<file path="src/rtl/dcache_pkg.sv">
// Shared geometry and FSM encoding for the direct-mapped write-back data cache.
package dcache_pkg;

  localparam int SETS     = 16;
  localparam int WORDS    = 4;
  localparam int OFFSET_W = $clog2(WORDS);
  localparam int INDEX_W  = $clog2(SETS);
  localparam int TAG_W    = 32 - INDEX_W - OFFSET_W - 2;

  typedef enum logic [1:0] {
    IDLE      = 2'd0,
    WRITEBACK = 2'd1,
    ALLOCATE  = 2'd2
  } state_t;

endpackage

</file>
<file path="src/rtl/dcache_line_array.sv">
// Line storage: data/tag arrays (never cleared) plus valid/dirty bits cleared on reset.
// Combinational read of one whole line; one word written per cycle, metadata written alongside.
module dcache_line_array
  import dcache_pkg::*;
#(
  parameter int SETS  = dcache_pkg::SETS,
  parameter int WORDS = dcache_pkg::WORDS,
  parameter int TAG_W = dcache_pkg::TAG_W
) (
  input  logic                          clock,
  input  logic                          reset,
  input  logic [$clog2(SETS)-1:0]       rd_index,
  output logic [TAG_W-1:0]              rd_tag,
  output logic                          rd_valid,
  output logic                          rd_dirty,
  output logic [WORDS-1:0][31:0]        rd_words,
  input  logic                          wr_en,
  input  logic [$clog2(SETS)-1:0]       wr_index,
  input  logic [$clog2(WORDS)-1:0]      wr_word,
  input  logic [31:0]                   wr_data,
  input  logic                          meta_we,
  input  logic [TAG_W-1:0]              meta_tag,
  input  logic                          meta_dirty
);

  logic [WORDS-1:0][31:0] data_q [SETS];
  logic [TAG_W-1:0]       tag_q  [SETS];
  logic [SETS-1:0]        valid_q;
  logic [SETS-1:0]        dirty_q;

  always_ff @(posedge clock) begin
    if (wr_en)   data_q[wr_index][wr_word] <= wr_data;
    if (meta_we) tag_q[wr_index]           <= meta_tag;
  end

  // Any metadata write marks the line valid; only dirty differs between store-hit and refill.
  always_ff @(posedge clock) begin
    if (reset) begin
      valid_q <= '0;
      dirty_q <= '0;
    end else if (meta_we) begin
      valid_q[wr_index] <= 1'b1;
      dirty_q[wr_index] <= meta_dirty;
    end
  end

  assign rd_tag   = tag_q[rd_index];
  assign rd_valid = valid_q[rd_index];
  assign rd_dirty = dirty_q[rd_index];
  assign rd_words = data_q[rd_index];

endmodule

</file>
<file path="src/rtl/data_cache_controller.sv">
// Direct-mapped write-back/write-allocate D-cache: 0-latency hits, stall on miss until refill.
// Memory side holds each word request until ram_ack; dirty victims are written back before refill.
module data_cache_controller
  import dcache_pkg::*;
#(
  parameter int SETS  = dcache_pkg::SETS,
  parameter int WORDS = dcache_pkg::WORDS
) (
  input  logic        clock,
  input  logic        reset,
  input  logic [31:0] cpu_addr,
  input  logic        cpu_read,
  input  logic        cpu_write,
  input  logic [31:0] cpu_wdata,
  output logic [31:0] cpu_rdata,
  output logic        cache_stall,
  output logic        ram_req,
  output logic        ram_we,
  output logic [31:0] ram_addr,
  output logic [31:0] ram_wdata,
  input  logic [31:0] ram_rdata,
  input  logic        ram_ack
);

  localparam int IDX_W = $clog2(SETS);
  localparam int OFF_W = $clog2(WORDS);
  localparam int TG_W  = 32 - IDX_W - OFF_W - 2;

  state_t                 state_q, state_d;
  logic [OFF_W-1:0]       cnt_q, cnt_d;
  logic [TG_W-1:0]        miss_tag_q;
  logic [IDX_W-1:0]       miss_idx_q;

  logic [TG_W-1:0]        cpu_tag;
  logic [IDX_W-1:0]       cpu_idx;
  logic [OFF_W-1:0]       cpu_word;
  logic                   access, hit, miss, last_word;
  logic                   unused_addr_bits;

  logic [IDX_W-1:0]       rd_index;
  logic [TG_W-1:0]        rd_tag;
  logic                   rd_valid, rd_dirty;
  logic [WORDS-1:0][31:0] rd_words;
  logic                   wr_en, meta_we, meta_dirty;
  logic [OFF_W-1:0]       wr_word;
  logic [31:0]            wr_data;
  logic [TG_W-1:0]        meta_tag;

  assign cpu_tag          = cpu_addr[31 -: TG_W];
  assign cpu_idx          = cpu_addr[OFF_W+2 +: IDX_W];
  assign cpu_word         = cpu_addr[2 +: OFF_W];
  assign unused_addr_bits = ^cpu_addr[1:0];

  // Outside IDLE the array is addressed by the latched miss, so cpu_* may wander freely.
  assign rd_index  = (state_q == IDLE) ? cpu_idx : miss_idx_q;
  assign access    = cpu_read | cpu_write;
  assign hit       = (state_q == IDLE) && rd_valid && (rd_tag == cpu_tag);
  assign miss      = (state_q == IDLE) && access && !hit;
  assign last_word = (cnt_q == OFF_W'(WORDS - 1));

  dcache_line_array #(.SETS(SETS), .WORDS(WORDS), .TAG_W(TG_W)) u_lines (
    .clock      (clock),
    .reset      (reset),
    .rd_index   (rd_index),
    .rd_tag     (rd_tag),
    .rd_valid   (rd_valid),
    .rd_dirty   (rd_dirty),
    .rd_words   (rd_words),
    .wr_en      (wr_en),
    .wr_index   (rd_index),
    .wr_word    (wr_word),
    .wr_data    (wr_data),
    .meta_we    (meta_we),
    .meta_tag   (meta_tag),
    .meta_dirty (meta_dirty)
  );

  always_ff @(posedge clock) begin
    if (reset) begin
      state_q <= IDLE;
      cnt_q   <= '0;
    end else begin
      state_q <= state_d;
      cnt_q   <= cnt_d;
    end
  end

  always_ff @(posedge clock) begin
    if (!reset && miss) begin
      miss_tag_q <= cpu_tag;
      miss_idx_q <= cpu_idx;
    end
  end

  always_comb begin
    state_d     = state_q;
    cnt_d       = cnt_q;
    cpu_rdata   = '0;
    cache_stall = 1'b0;
    ram_req     = 1'b0;
    ram_we      = 1'b0;
    ram_addr    = '0;
    ram_wdata   = '0;
    wr_en       = 1'b0;
    wr_word     = cpu_word;
    wr_data     = cpu_wdata;
    meta_we     = 1'b0;
    meta_tag    = cpu_tag;
    meta_dirty  = 1'b1;
    case (state_q)
      IDLE: begin
        if (access && hit) begin
          cpu_rdata = rd_words[cpu_word];
          if (cpu_write) begin
            wr_en   = 1'b1;
            meta_we = 1'b1;
          end
        end else if (access) begin
          cache_stall = 1'b1;
          cnt_d       = '0;
          state_d     = (rd_valid && rd_dirty) ? WRITEBACK : ALLOCATE;
        end
      end
      WRITEBACK: begin
        cache_stall = 1'b1;
        ram_req     = 1'b1;
        ram_we      = 1'b1;
        ram_addr    = {rd_tag, miss_idx_q, cnt_q, 2'b00};
        ram_wdata   = rd_words[cnt_q];
        if (ram_ack) begin
          cnt_d = last_word ? '0 : cnt_q + 1'b1;
          if (last_word) state_d = ALLOCATE;
        end
      end
      ALLOCATE: begin
        cache_stall = 1'b1;
        ram_req     = 1'b1;
        ram_addr    = {miss_tag_q, miss_idx_q, cnt_q, 2'b00};
        if (ram_ack) begin
          wr_en   = 1'b1;
          wr_word = cnt_q;
          wr_data = ram_rdata;
          cnt_d   = last_word ? '0 : cnt_q + 1'b1;
          // Tag/valid flip only with the last word so the retry hits a complete line.
          if (last_word) begin
            meta_we    = 1'b1;
            meta_tag   = miss_tag_q;
            meta_dirty = 1'b0;
            state_d    = IDLE;
          end
        end
      end
      default: state_d = IDLE;
    endcase
    if (reset) begin
      cache_stall = 1'b0;
      ram_req     = 1'b0;
      ram_we      = 1'b0;
      ram_addr    = '0;
      ram_wdata   = '0;
      wr_en       = 1'b0;
      meta_we     = 1'b0;
    end
  end

endmodule

</file>
<file path="config.mk">
export PLATFORM = asap7
export DESIGN_NAME = data_cache_controller
export DESIGN_NICKNAME = d
export VERILOG_FILES = /design/src/rtl/dcache_pkg.sv /design/src/rtl/dcache_line_array.sv /design/src/rtl/data_cache_controller.sv
export SDC_FILE = /design/constraint.sdc
export NUM_CORES = 2
export LEC_CHECK = 0
export BUFFER_PORTS_ARGS = -buffer_cell BUFx4_ASAP7_75t_R
export CAP_MARGIN = 0
export CORE_MARGIN = 2
export CORE_UTILIZATION = 45
export CORNER = BC
export DETAILED_ROUTE_END_ITERATION = 8
export PLACE_DENSITY = 0.73
export SLEW_MARGIN = 20
export SYNTH_ARGS = -nofsm -noshare
export SYNTH_HDL_FRONTEND = slang
export SYNTH_HIERARCHICAL = 1
export SYNTH_MINIMUM_KEEP_SIZE = 0
export SYNTH_SLANG_ARGS = --single-unit
</file>
<file path="constraint.sdc">
# times in ps, capacitances in fF
create_clock -name clock -period 1240 [get_ports clock]
set_input_delay 186 -clock clock [delete_from_list [all_inputs] [get_ports clock]]
set_output_delay 186 -clock clock [all_outputs]
set_load 5 [all_outputs]
</file>
<file path="asap7_excerpts/config.mk">
# From asap7/config.mk (excerpt)
# The design's config.mk overrides what is set with ?=.
export DONT_USE_CELLS          = *x1p*_ASAP7* *xp*_ASAP7*
export DONT_USE_CELLS          += SDF* ICG*
export IO_PLACER_H             ?= M4
export IO_PLACER_V             ?= M5
export PLACE_DENSITY ?= 0.60
export MIN_ROUTING_LAYER       ?= M2
export MIN_CLK_ROUTING_LAYER   ?= M4
export MAX_ROUTING_LAYER       ?= M7
</file>
<file path="asap7_excerpts/tech.lef">
# From asap7/lef/asap7_tech_1x_201209.lef (excerpt)
LAYER M2
  TYPE ROUTING ;
  DIRECTION HORIZONTAL ;
  WIDTH 0.018 ;
  PITCH 0.045 0.036 ;
END M2
LAYER M3
  TYPE ROUTING ;
  DIRECTION VERTICAL ;
  PITCH 0.036 ;
  WIDTH 0.018 ;
END M3
LAYER M4
  TYPE ROUTING ;
  DIRECTION HORIZONTAL ;
  PITCH 0.048 ;
  WIDTH 0.024 ;
END M4
LAYER M5
  TYPE ROUTING ;
  DIRECTION VERTICAL ;
  PITCH 0.048 ;
  WIDTH 0.024 ;
END M5
LAYER M6
  TYPE ROUTING ;
  DIRECTION HORIZONTAL ;
  PITCH 0.064 ;
  WIDTH 0.032 ;
END M6
LAYER M7
  TYPE ROUTING ;
  DIRECTION VERTICAL ;
  PITCH 0.064 ;
  WIDTH 0.032 ;
  TYPE ROUTING ;
  DIRECTION VERTICAL ;
END M7
# From asap7/lef/asap7sc7p5t_28_R_1x_220121a.lef (excerpt)
SITE asap7sc7p5t
  CLASS CORE ;
  SIZE 0.054 BY 0.270 ;
END asap7sc7p5t
</file>
<file path="asap7_excerpts/setRC.tcl">
# From asap7/setRC.tcl (excerpt)
# Resistance in kohm and capacitance in fF, per um of wire. Final timing uses extracted values instead.
set_layer_rc -layer M2 -resistance 4.62311E-02 -capacitance 1.84542E-01
set_layer_rc -layer M3 -resistance 3.63251E-02 -capacitance 1.53955E-01
set_layer_rc -layer M4 -resistance 2.03083E-02 -capacitance 1.89434E-01
set_layer_rc -layer M5 -resistance 1.93005E-02 -capacitance 1.71593E-01
set_layer_rc -layer M6 -resistance 1.18619E-02 -capacitance 1.76146E-01
set_layer_rc -layer M7 -resistance 1.25311E-02 -capacitance 1.47030E-01
set_wire_rc -signal -resistance 3.23151E-02 -capacitance 1.73323E-01
set_wire_rc -clock -resistance 5.13971E-02 -capacitance 1.44549E-01
</file>
<file path="asap7_excerpts/cells.lib">
/* An excerpt, not the whole library; the values are those that the flow read. It holds, for a
   selection of cell families, the type with the most instances after synthesis. It also covers part
   of the worst setup path after layout. Some of that path's arcs have their delay table, in full.
   Of an arc's conditions, only those that set its delay on the path are kept. The other tables are
   samples, cut to their first index points. All files have the units and conditions of the first.
   Other cells, attributes and tables are omitted. */
/* asap7/lib/NLDM/asap7sc7p5t_AO_RVT_FF_nldm_211120.lib.gz */
library (asap7sc7p5t_AO_RVT_FF_nldm_211120) {
  delay_model : table_lookup;
  capacitive_load_unit (1,ff);
  leakage_power_unit : "1pW";
  time_unit : "1ps";
  voltage_unit : "1V";
  input_threshold_pct_fall : 50;
  input_threshold_pct_rise : 50;
  nom_temperature : 0;
  nom_voltage : 0.77;
  output_threshold_pct_fall : 50;
  output_threshold_pct_rise : 50;
  slew_lower_threshold_pct_fall : 10;
  slew_lower_threshold_pct_rise : 10;
  slew_upper_threshold_pct_fall : 90;
  slew_upper_threshold_pct_rise : 90;
  operating_conditions (PVT_0P77V_0C) {
    process : 1;
    temperature : 0;
    voltage : 0.77;
  }
  lu_table_template (delay_template_7x7_x1) {
    variable_1 : input_net_transition;
    variable_2 : total_output_net_capacitance;
  }
  cell (AO21x1_ASAP7_75t_R) {
    area : 0.08748;
    leakage_power () {
      value : 82.0151;
    }
    pin (Y) {
      direction : output;
      function : "(A1 * A2) + (B)";
      timing () {
        related_pin : "B";
        timing_sense : positive_unate;
        timing_type : combinational;
        when : "(!A1 * A2)";
        cell_fall (delay_template_7x7_x1) {
          index_1 ("5, 10, 20, 40, 80, 160, 320");
          index_2 ("0.72, 1.44, 2.88, 5.76, 11.52, 23.04, 46.08");
          values ( \
            "14.9859, 17.1689, 20.9613, 27.8794, 41.2786, 67.9014, 121.083", \
            "16.1007, 18.2854, 22.0666, 28.9953, 42.4014, 69.0261, 122.209", \
            "18.1893, 20.3957, 24.1997, 31.1317, 44.5267, 71.1549, 124.335", \
            "21.4145, 23.7052, 27.5874, 34.5734, 48.0512, 74.688, 127.859", \
            "26.231, 28.6314, 32.6428, 39.769, 53.2913, 80.0352, 133.199", \
            "33.7709, 36.3984, 40.5847, 47.8101, 61.3779, 88.0961, 141.433", \
            "45.2899, 48.1824, 52.787, 60.49, 74.245, 101.124, 154.347" \
          );
        }
      }
    }
    pin (A1) {
      direction : input;
      capacitance : 0.620008;
      rise_capacitance : 0.620008;
      fall_capacitance : 0.611597;
    }
    pin (A2) {
      direction : input;
      capacitance : 0.634173;
      rise_capacitance : 0.634173;
      fall_capacitance : 0.634001;
    }
    pin (B) {
      direction : input;
      capacitance : 0.634463;
      rise_capacitance : 0.626818;
      fall_capacitance : 0.634463;
    }
  }
}
/* asap7/lib/NLDM/asap7sc7p5t_INVBUF_RVT_FF_nldm_220122.lib.gz */
library (asap7sc7p5t_INVBUF_RVT_FF_nldm_211120) {
  lu_table_template (delay_template_7x7_x1) {
    variable_1 : input_net_transition;
    variable_2 : total_output_net_capacitance;
  }
  cell (BUFx24_ASAP7_75t_R) {
    area : 0.4374;
    pin (Y) {
      direction : output;
      function : "A";
      timing () {
        related_pin : "A";
        timing_sense : positive_unate;
        timing_type : combinational;
        cell_fall (delay_template_7x7_x1) {
          index_1 ("5, 10, 20, 40, 80, 160, 320");
          index_2 ("23.04, 46.08, 92.16, 184.32, 368.64, 737.28, 1474.56");
          values ( \
            "20.5097, 24.5702, 31.8136, 45.3848, 71.9229, 124.775, 230.382", \
            "22.265, 26.3266, 33.5742, 47.1441, 73.6824, 126.539, 232.143", \
            "25.5717, 29.6399, 36.8843, 50.4493, 76.9934, 129.856, 235.46", \
            "31.5993, 35.6936, 42.9291, 56.5393, 82.9884, 135.865, 241.445", \
            "40.2516, 44.5017, 51.9413, 65.6215, 92.2104, 145.035, 250.523", \
            "52.4447, 56.9529, 64.5873, 78.428, 105.081, 157.929, 263.34", \
            "69.3437, 74.2131, 82.38, 96.5364, 123.134, 175.944, 282.055" \
          );
        }
      }
    }
    pin (A) {
      direction : input;
      capacitance : 2.60735;
      rise_capacitance : 2.60735;
      fall_capacitance : 2.60404;
    }
  }
}
/* asap7/lib/NLDM/asap7sc7p5t_SIMPLE_RVT_FF_nldm_211120.lib.gz */
library (asap7sc7p5t_SIMPLE_RVT_FF_nldm_250407) {
  cell (NOR2x1_ASAP7_75t_R) {
    area : 0.08748;
    cell_leakage_power : 45.8729;
    leakage_power () {
      value : 45.8729;
    }
    pin (Y) {
      direction : output;
      function : "(!A * !B)";
    }
    pin (A) {
      direction : input;
      capacitance : 1.08944;
      rise_capacitance : 1.05275;
      fall_capacitance : 1.08944;
    }
    pin (B) {
      direction : input;
      capacitance : 1.10419;
      rise_capacitance : 1.10419;
      fall_capacitance : 1.10223;
    }
  }
}
/* asap7/lib/NLDM/asap7sc7p5t_SEQ_RVT_FF_nldm_220123.lib */
library (asap7sc7p5t_SEQ_RVT_FF_nldm_220123) {
  power_lut_template (passive_power_template_7x1) {
    variable_1 : input_transition_time;
  }
  cell (DFFHQNx1_ASAP7_75t_R) {
    area : 0.2916;
    leakage_power () {
      value : 150.698;
    }
    pin (QN) {
      direction : output;
      function : "IQN";
    }
    pin (CLK) {
      direction : input;
      capacitance : 0.52201;
      rise_capacitance : 0.517449;
      fall_capacitance : 0.52201;
      internal_power () {
        when : "(!D * !QN)";
        fall_power (passive_power_template_7x1) {
          index_1 ("5, 10");
          values ( \
            "0.729938, 0.724046" \
          );
        }
      }
    }
    pin (D) {
      direction : input;
      capacitance : 0.62135;
      rise_capacitance : 0.62135;
      fall_capacitance : 0.619256;
    }
    ff (IQN,IQNN) {
      clocked_on : "CLK";
      next_state : "!D";
    }
  }
}
</file>
* The excerpt's cells in the synthesized netlist *
cells by type
  cell type         count   area (um^2)
  AO21x1            2,633   230.335
  DFFHQNx1          2,496   727.834
  NOR2x1            1,924   168.312
  other types (39)  6,665   594.427
  all cells         13,718  1,720.907

* Slew, load and delay along the final worst setup path *
Extracted parasitics: loads include the wires, and delays are computed at the effective capacitance, not at the whole load.

start of the path
  kind = register to output
  launch clock arrival = 92.0 ps

arcs
  cell type  pins     transitions  input wire delay (ps)  input transition (ps)  fanout  output load (fF)  arc delay (ps)  arrival at the output (ps)
  DFFHQNx1   CLK->QN  rise->rise   0.0                    14.7                   36      30.82             113.4           205.3
  NAND2x2    B->Y     rise->fall   6.9                    203.7                  7       6.98              30.3            242.5
  AO21x2     A2->Y    fall->fall   0.7                    51.3                   34      48.79             72.1            315.4
  BUFx24     A->Y     fall->fall   27.3                   161.0                  121     124.87            61.1            403.7
  BUFx24     A->Y     fall->fall   7.2                    55.1                   49      50.63             32.9            443.8
  BUFx16f    A->Y     fall->fall   9.5                    39.1                   62      67.96             25.6            478.8
  BUFx6f     A->Y     fall->fall   76.0                   240.4                  118     114.64            54.8            609.6
  OA211x2    A2->Y    fall->fall   143.5                  451.0                  1       0.77              83.7            836.9
  OA33x2     A3->Y    fall->fall   0.1                    19.3                   1       0.89              30.8            867.7
  AND2x2     A->Y     fall->fall   0.1                    13.5                   2       3.35              20.1            888.0
  AND2x2     A->Y     fall->fall   1.1                    13.0                   1       0.68              16.3            905.3
  AO21x1     B->Y     fall->fall   0.0                    8.4                    1       0.59              15.4            920.7
  OA211x2    A2->Y    fall->fall   0.0                    10.2                   1       1.30              23.3            944.0
  BUFx4      A->Y     fall->fall   0.2                    15.8                   1       5.61              24.5            968.7

at the end point
  data arrival time = 969.6 ps
  data required time = 1,054.0 ps
  slack = 84.4 ps

==> load_flow_metrics.sql <==
INSERT INTO impl_metrics (metric_group, metric, value, unit) VALUES
('floorplan', 'num_rows', '228', ''),
('detailed_routing', 'initial_drc_count', '3289', ''),
('floorplan', 'total_die_area', '4330', 'um^2'),
('clock_tree', 'cts_max_path_buffers', '3', ''),
('detailed_routing', 'wire_per_inst', '3.25', 'um'),
('layout', 'area_delta_synth_final', '1.42', '%'),
('layout', 'non_filler_cell_area_final', '1750', 'um^2'),
('yosys', 'synth.yosys.warnings', '33', ''),
('clock_tree', 'cts_tree', 'built', ''),
('worst_setup_path', 'reg2reg_from', 'state_q[1]', ''),
('worst_setup_path', 'r2r-end', 'u_lines/data_q[5][69]', ''),
('detailed_routing', 'final_ant_viol_nets', '0', ''),
('layout', 'num-nets-final', '12972', ''),
('clock_tree', 'cts-buffers-inserted', '117', ''),
('worst_setup_path', 'crit_path_max_incr_delay', '113', 'ps'),
('worst_setup_path', 'worstSetupStartpointType', 'flop', ''),
('sta', 'fin_setup_tns', '0', 'ps'),
('yosys', 'synthDistinctLibCells', '42', ''),
('clock_tree', 'cts.hold.buffers_added', '0', ''),
('worst_setup_path', 'timing_worst_setup_path_type', 'reg2out', ''),
('placement', 'gp_routability_congestion', '0.585', ''),
('worst_hold_path', 'worst_hold_path_type', 'reg2reg', ''),
('pwr', 'p_leak', '1160', 'nW'),
('global_route', 'global_route.overflow_total', '0', ''),
('floorplan', 'die-width', '65.8', 'um'),
('clock_tree', 'gates_resized_cts_repair', '0', ''),
('worst_setup_path', 'critical_path.cell_chain', 'NAND2x2, AO21x2, BUFx24, BUFx24, BUFx16f, BUFx6f, OA211x2, OA33x2, AND2x2, AND2x2, AO21x1, OA211x2, BUFx4', ''),
('yosys', 'syn_area_per_cell', '0.125', 'um^2'),
('placement', 'place.port_buffers', '195', ''),
('sta', 'slew_headroom', '-43.4', '%'),
('worst_setup_path', 'cp.buffers_inverters', '5', ''),
('yosys', 'seq_area_frac_synth', '42.3', '%'),
('sta', 'fin_worst_skew', '15.9', 'ps'),
('detailed_routing', 'postRouteWirelength', '44.3', 'mm'),
('status', 'status', 'finished, violations left', ''),
('sta', 'finalHoldViolCount', '0', ''),
('sta', 'final_count_of_negative_setup_slack_endpoints', '0', ''),
('sta', 'finalWorstSetupSlack', '84.4', 'ps'),
('placement', 'detailed_place.area', '1670', 'um^2'),
('floorplan', 'count_of_boundary_i_o_pins', '200', ''),
('layout', 'diodes', '0', ''),
('worst_setup_path', 'dominant_delay_contributor_by_cell_family_on_the_critical_path', 'compound AO/OA/AOI/OAI gates', ''),
('worst_setup_path', 'critical_path.max_fanout', '121', ''),
('worst_setup_path', 'timing.critical_path.from', 'state_q[1]', ''),
('clock_tree', 'setup_fix_bufs_post_cts', '0', ''),
('floorplan', 'die_height', '65.8', 'um'),
('sta', 'layout_worst_path_cycle_share', '93.2', '%'),
('sta', 'max_clock_freq', '865', 'MHz'),
('status', 'violated_checks', 'max-slew violations', ''),
('worst_setup_path', 'crit_required', '1054', 'ps'),
('clock_tree', 'cts_max_level', '3', ''),
('placement', 'pre_cts_ws', '247', 'ps'),
('sta', 'rsz0062_at_grt', 'false', ''),
('yosys', 'mappedNetlistArea', '1720', 'um^2'),
('layout', 'final_core_utilization', '45.9', '%'),
('sta', 'maxSlewViolCount', '75', ''),
('worst_setup_path', 'worst-path-stages', '13', ''),
('placement', 'dp_hpwl', '26.2', 'mm'),
('detailed_routing', 'remaining_drc_errors', '0', ''),
('worst_setup_path', 'endpoint_kind', 'output pin', ''),
('floorplan', 'core_area', '3800', 'um^2'),
('yosys', 'syn_inst', '13718', ''),
('run', 'cap_viol_max_count', '0', ''),
('detailed_routing', 'viasPerCell', '8.76', ''),
('sta', 'worstMarginPinSlew', '459', 'ps'),
('worst_setup_path', 'rr_worst_depth', '17', ''),
('yosys', 'async_reset_ff_share', '0', '%'),
('worst_setup_path', 'critical_path.endpoint', 'cpu_rdata[29]', ''),
('worst_setup_path', 'cp_slowest_cell', 'DFFHQNx1_ASAP7_75t_R', ''),
('global_route', 'via_count_of_the_first_global_routing_pass', '100753', ''),
('clock_tree', 'cts_num_sinks', '2496', '');
-- worst min path at each step --
| stage | from | to | cells after the start |
|---|---|---|---|
| after floorplan | u_lines/data_q[1][67] | u_lines/data_q[1][67] | 1 |
| after global placement | u_lines/data_q[1][88] | u_lines/data_q[1][88] | 1 |
| after detailed placement | u_lines/data_q[1][76] | u_lines/data_q[1][76] | 1 |
| after CTS | u_lines/data_q[9][72] | u_lines/data_q[9][72] | 1 |
| after global routing | u_lines/data_q[9][72] | u_lines/data_q[9][72] | 1 |
| final | u_lines/data_q[1][75] | u_lines/data_q[1][75] | 1 |
-- kinds of logic after synthesis --
family	count (synthesis)	synth area share, %
AOI/OAI and AO/OA	4356	25.7
xor gates and xnor gates	18	0.168
buffers and inverters	2447	9.28
DFF	2496	42.3
other	1	0.00254
and+or+nand+nor	4400	22.6
-- synthesized netlist by cell type, types with 3 or more instances --
master	instances	area [um^2]
OR2x2_ASAP7_75t_R	152	13.3
OA33x2_ASAP7_75t_R	156	22.7
OA211x2_ASAP7_75t_R	1085	127
AO33x2_ASAP7_75t_R	40	5.83
BUFx4f_ASAP7_75t_R	47	5.48
AO221x1_ASAP7_75t_R	10	1.46
INVx2_ASAP7_75t_R	3	0.175
AND4x1_ASAP7_75t_R	8	0.816
OAI21x1_ASAP7_75t_R	61	7.12
BUFx12f_ASAP7_75t_R	6	1.57
AOI211x1_ASAP7_75t_R	74	12.9
XNOR2x2_ASAP7_75t_R	5	0.802
AND3x1_ASAP7_75t_R	500	43.7
AO32x1_ASAP7_75t_R	49	5.72
NAND2x2_ASAP7_75t_R	3	0.437
AOI21x1_ASAP7_75t_R	10	1.17
NAND2x1_ASAP7_75t_R	1289	113
NOR2x1_ASAP7_75t_R	1924	168
BUFx2_ASAP7_75t_R	1009	73.6
AND2x4_ASAP7_75t_R	17	2.48
BUFx3_ASAP7_75t_R	230	20.1
BUFx6f_ASAP7_75t_R	82	12.0
OR3x1_ASAP7_75t_R	28	2.45
AO21x1_ASAP7_75t_R	2633	230
INVx1_ASAP7_75t_R	1068	46.7
AO21x2_ASAP7_75t_R	14	1.43
AO211x2_ASAP7_75t_R	28	6.53
OR4x1_ASAP7_75t_R	88	8.98
OR5x1_ASAP7_75t_R	14	1.63
OA21x2_ASAP7_75t_R	192	19.6
AND2x2_ASAP7_75t_R	369	32.3
XOR2x2_ASAP7_75t_R	13	2.08
DFFHQNx1_ASAP7_75t_R	2496	728
-- worst register-to-register path, delay by kind of cell, from the launching register on --
family	cells	stage delay, ps
AOI/OAI and AO/OA	5	194
DFF	1	105
and+or+nand+nor	9	505
xor gates and xnor gates	1	29
buffers and inverters	2	128
-- state kept, by name (all words and copies together), names as in the netlist --
| name | cells |
|---|---|
| u_lines/dirty_q | 16 |
| miss_idx_q | 4 |
| u_lines/data_q | 2048 |
| state_q | 2 |
| miss_tag_q | 24 |
| u_lines/tag_q | 384 |
| cnt_q | 2 |
| u_lines/valid_q | 16 |
-- area by class of cell --
class | count | area, um^2
clock buffers | 196 | 65.6
tie cells | 2 | 0.0875
clock inverters | 25 | 3.69
multi-input cells | 8774 | 835
flip-flops and latches | 2496 | 728
repair buffers | 407 | 46.4
inverters | 1073 | 47.2
fillers | 18054 | 2060
well taps | 686 | 20.0
-- metal layers --
layer  routed length [um]  up-vias  track usage [%]
M4                   5250      733             2.20
M5                   1520       18             2.61
M3                  21900     8263             24.8
M7                     21        -           0.0468
M1                      -    44134                -
M6                     43        4           0.0481
M2                  15600    66543             26.8
-- placed cells by master (no fill, tap or decap), types with 130 or more instances in the layout --
master	instances
INVx1_ASAP7_75t_R	1066
OA211x2_ASAP7_75t_R	1085
NOR2x1_ASAP7_75t_R	1923
BUFx4_ASAP7_75t_R	195
BUFx3_ASAP7_75t_R	132
AND2x2_ASAP7_75t_R	369
DFFHQNx1_ASAP7_75t_R	2494
OA21x2_ASAP7_75t_R	192
OA33x2_ASAP7_75t_R	156
BUFx24_ASAP7_75t_R	130
AND3x1_ASAP7_75t_R	488
NAND2x1_ASAP7_75t_R	1286
AO21x1_ASAP7_75t_R	2597
OR2x2_ASAP7_75t_R	152
-- where the power goes --
group	total, W	switching (W)	internal [W]	leakage, nW
logic	0.00671	0.00347	0.00324	754
clock network	0.00269	0.00110	0.00159	68.8
registers	0.00504	0.000551	0.00449	334
total	0.0144	0.00512	0.00933	1160
-- stage by stage --
step / power (W) / std cells
2_1_floorplan: 0.0108 / 13719
3_3_place_gp: 0.0117 / 13420
3_5_place_dp: 0.0117 / 13421
4_1_cts: 0.0143 / 13642
5_1_grt: 0.0147 / 13659
6_report: 0.0144 / 13659
Power figures use the tool's default switching activity.
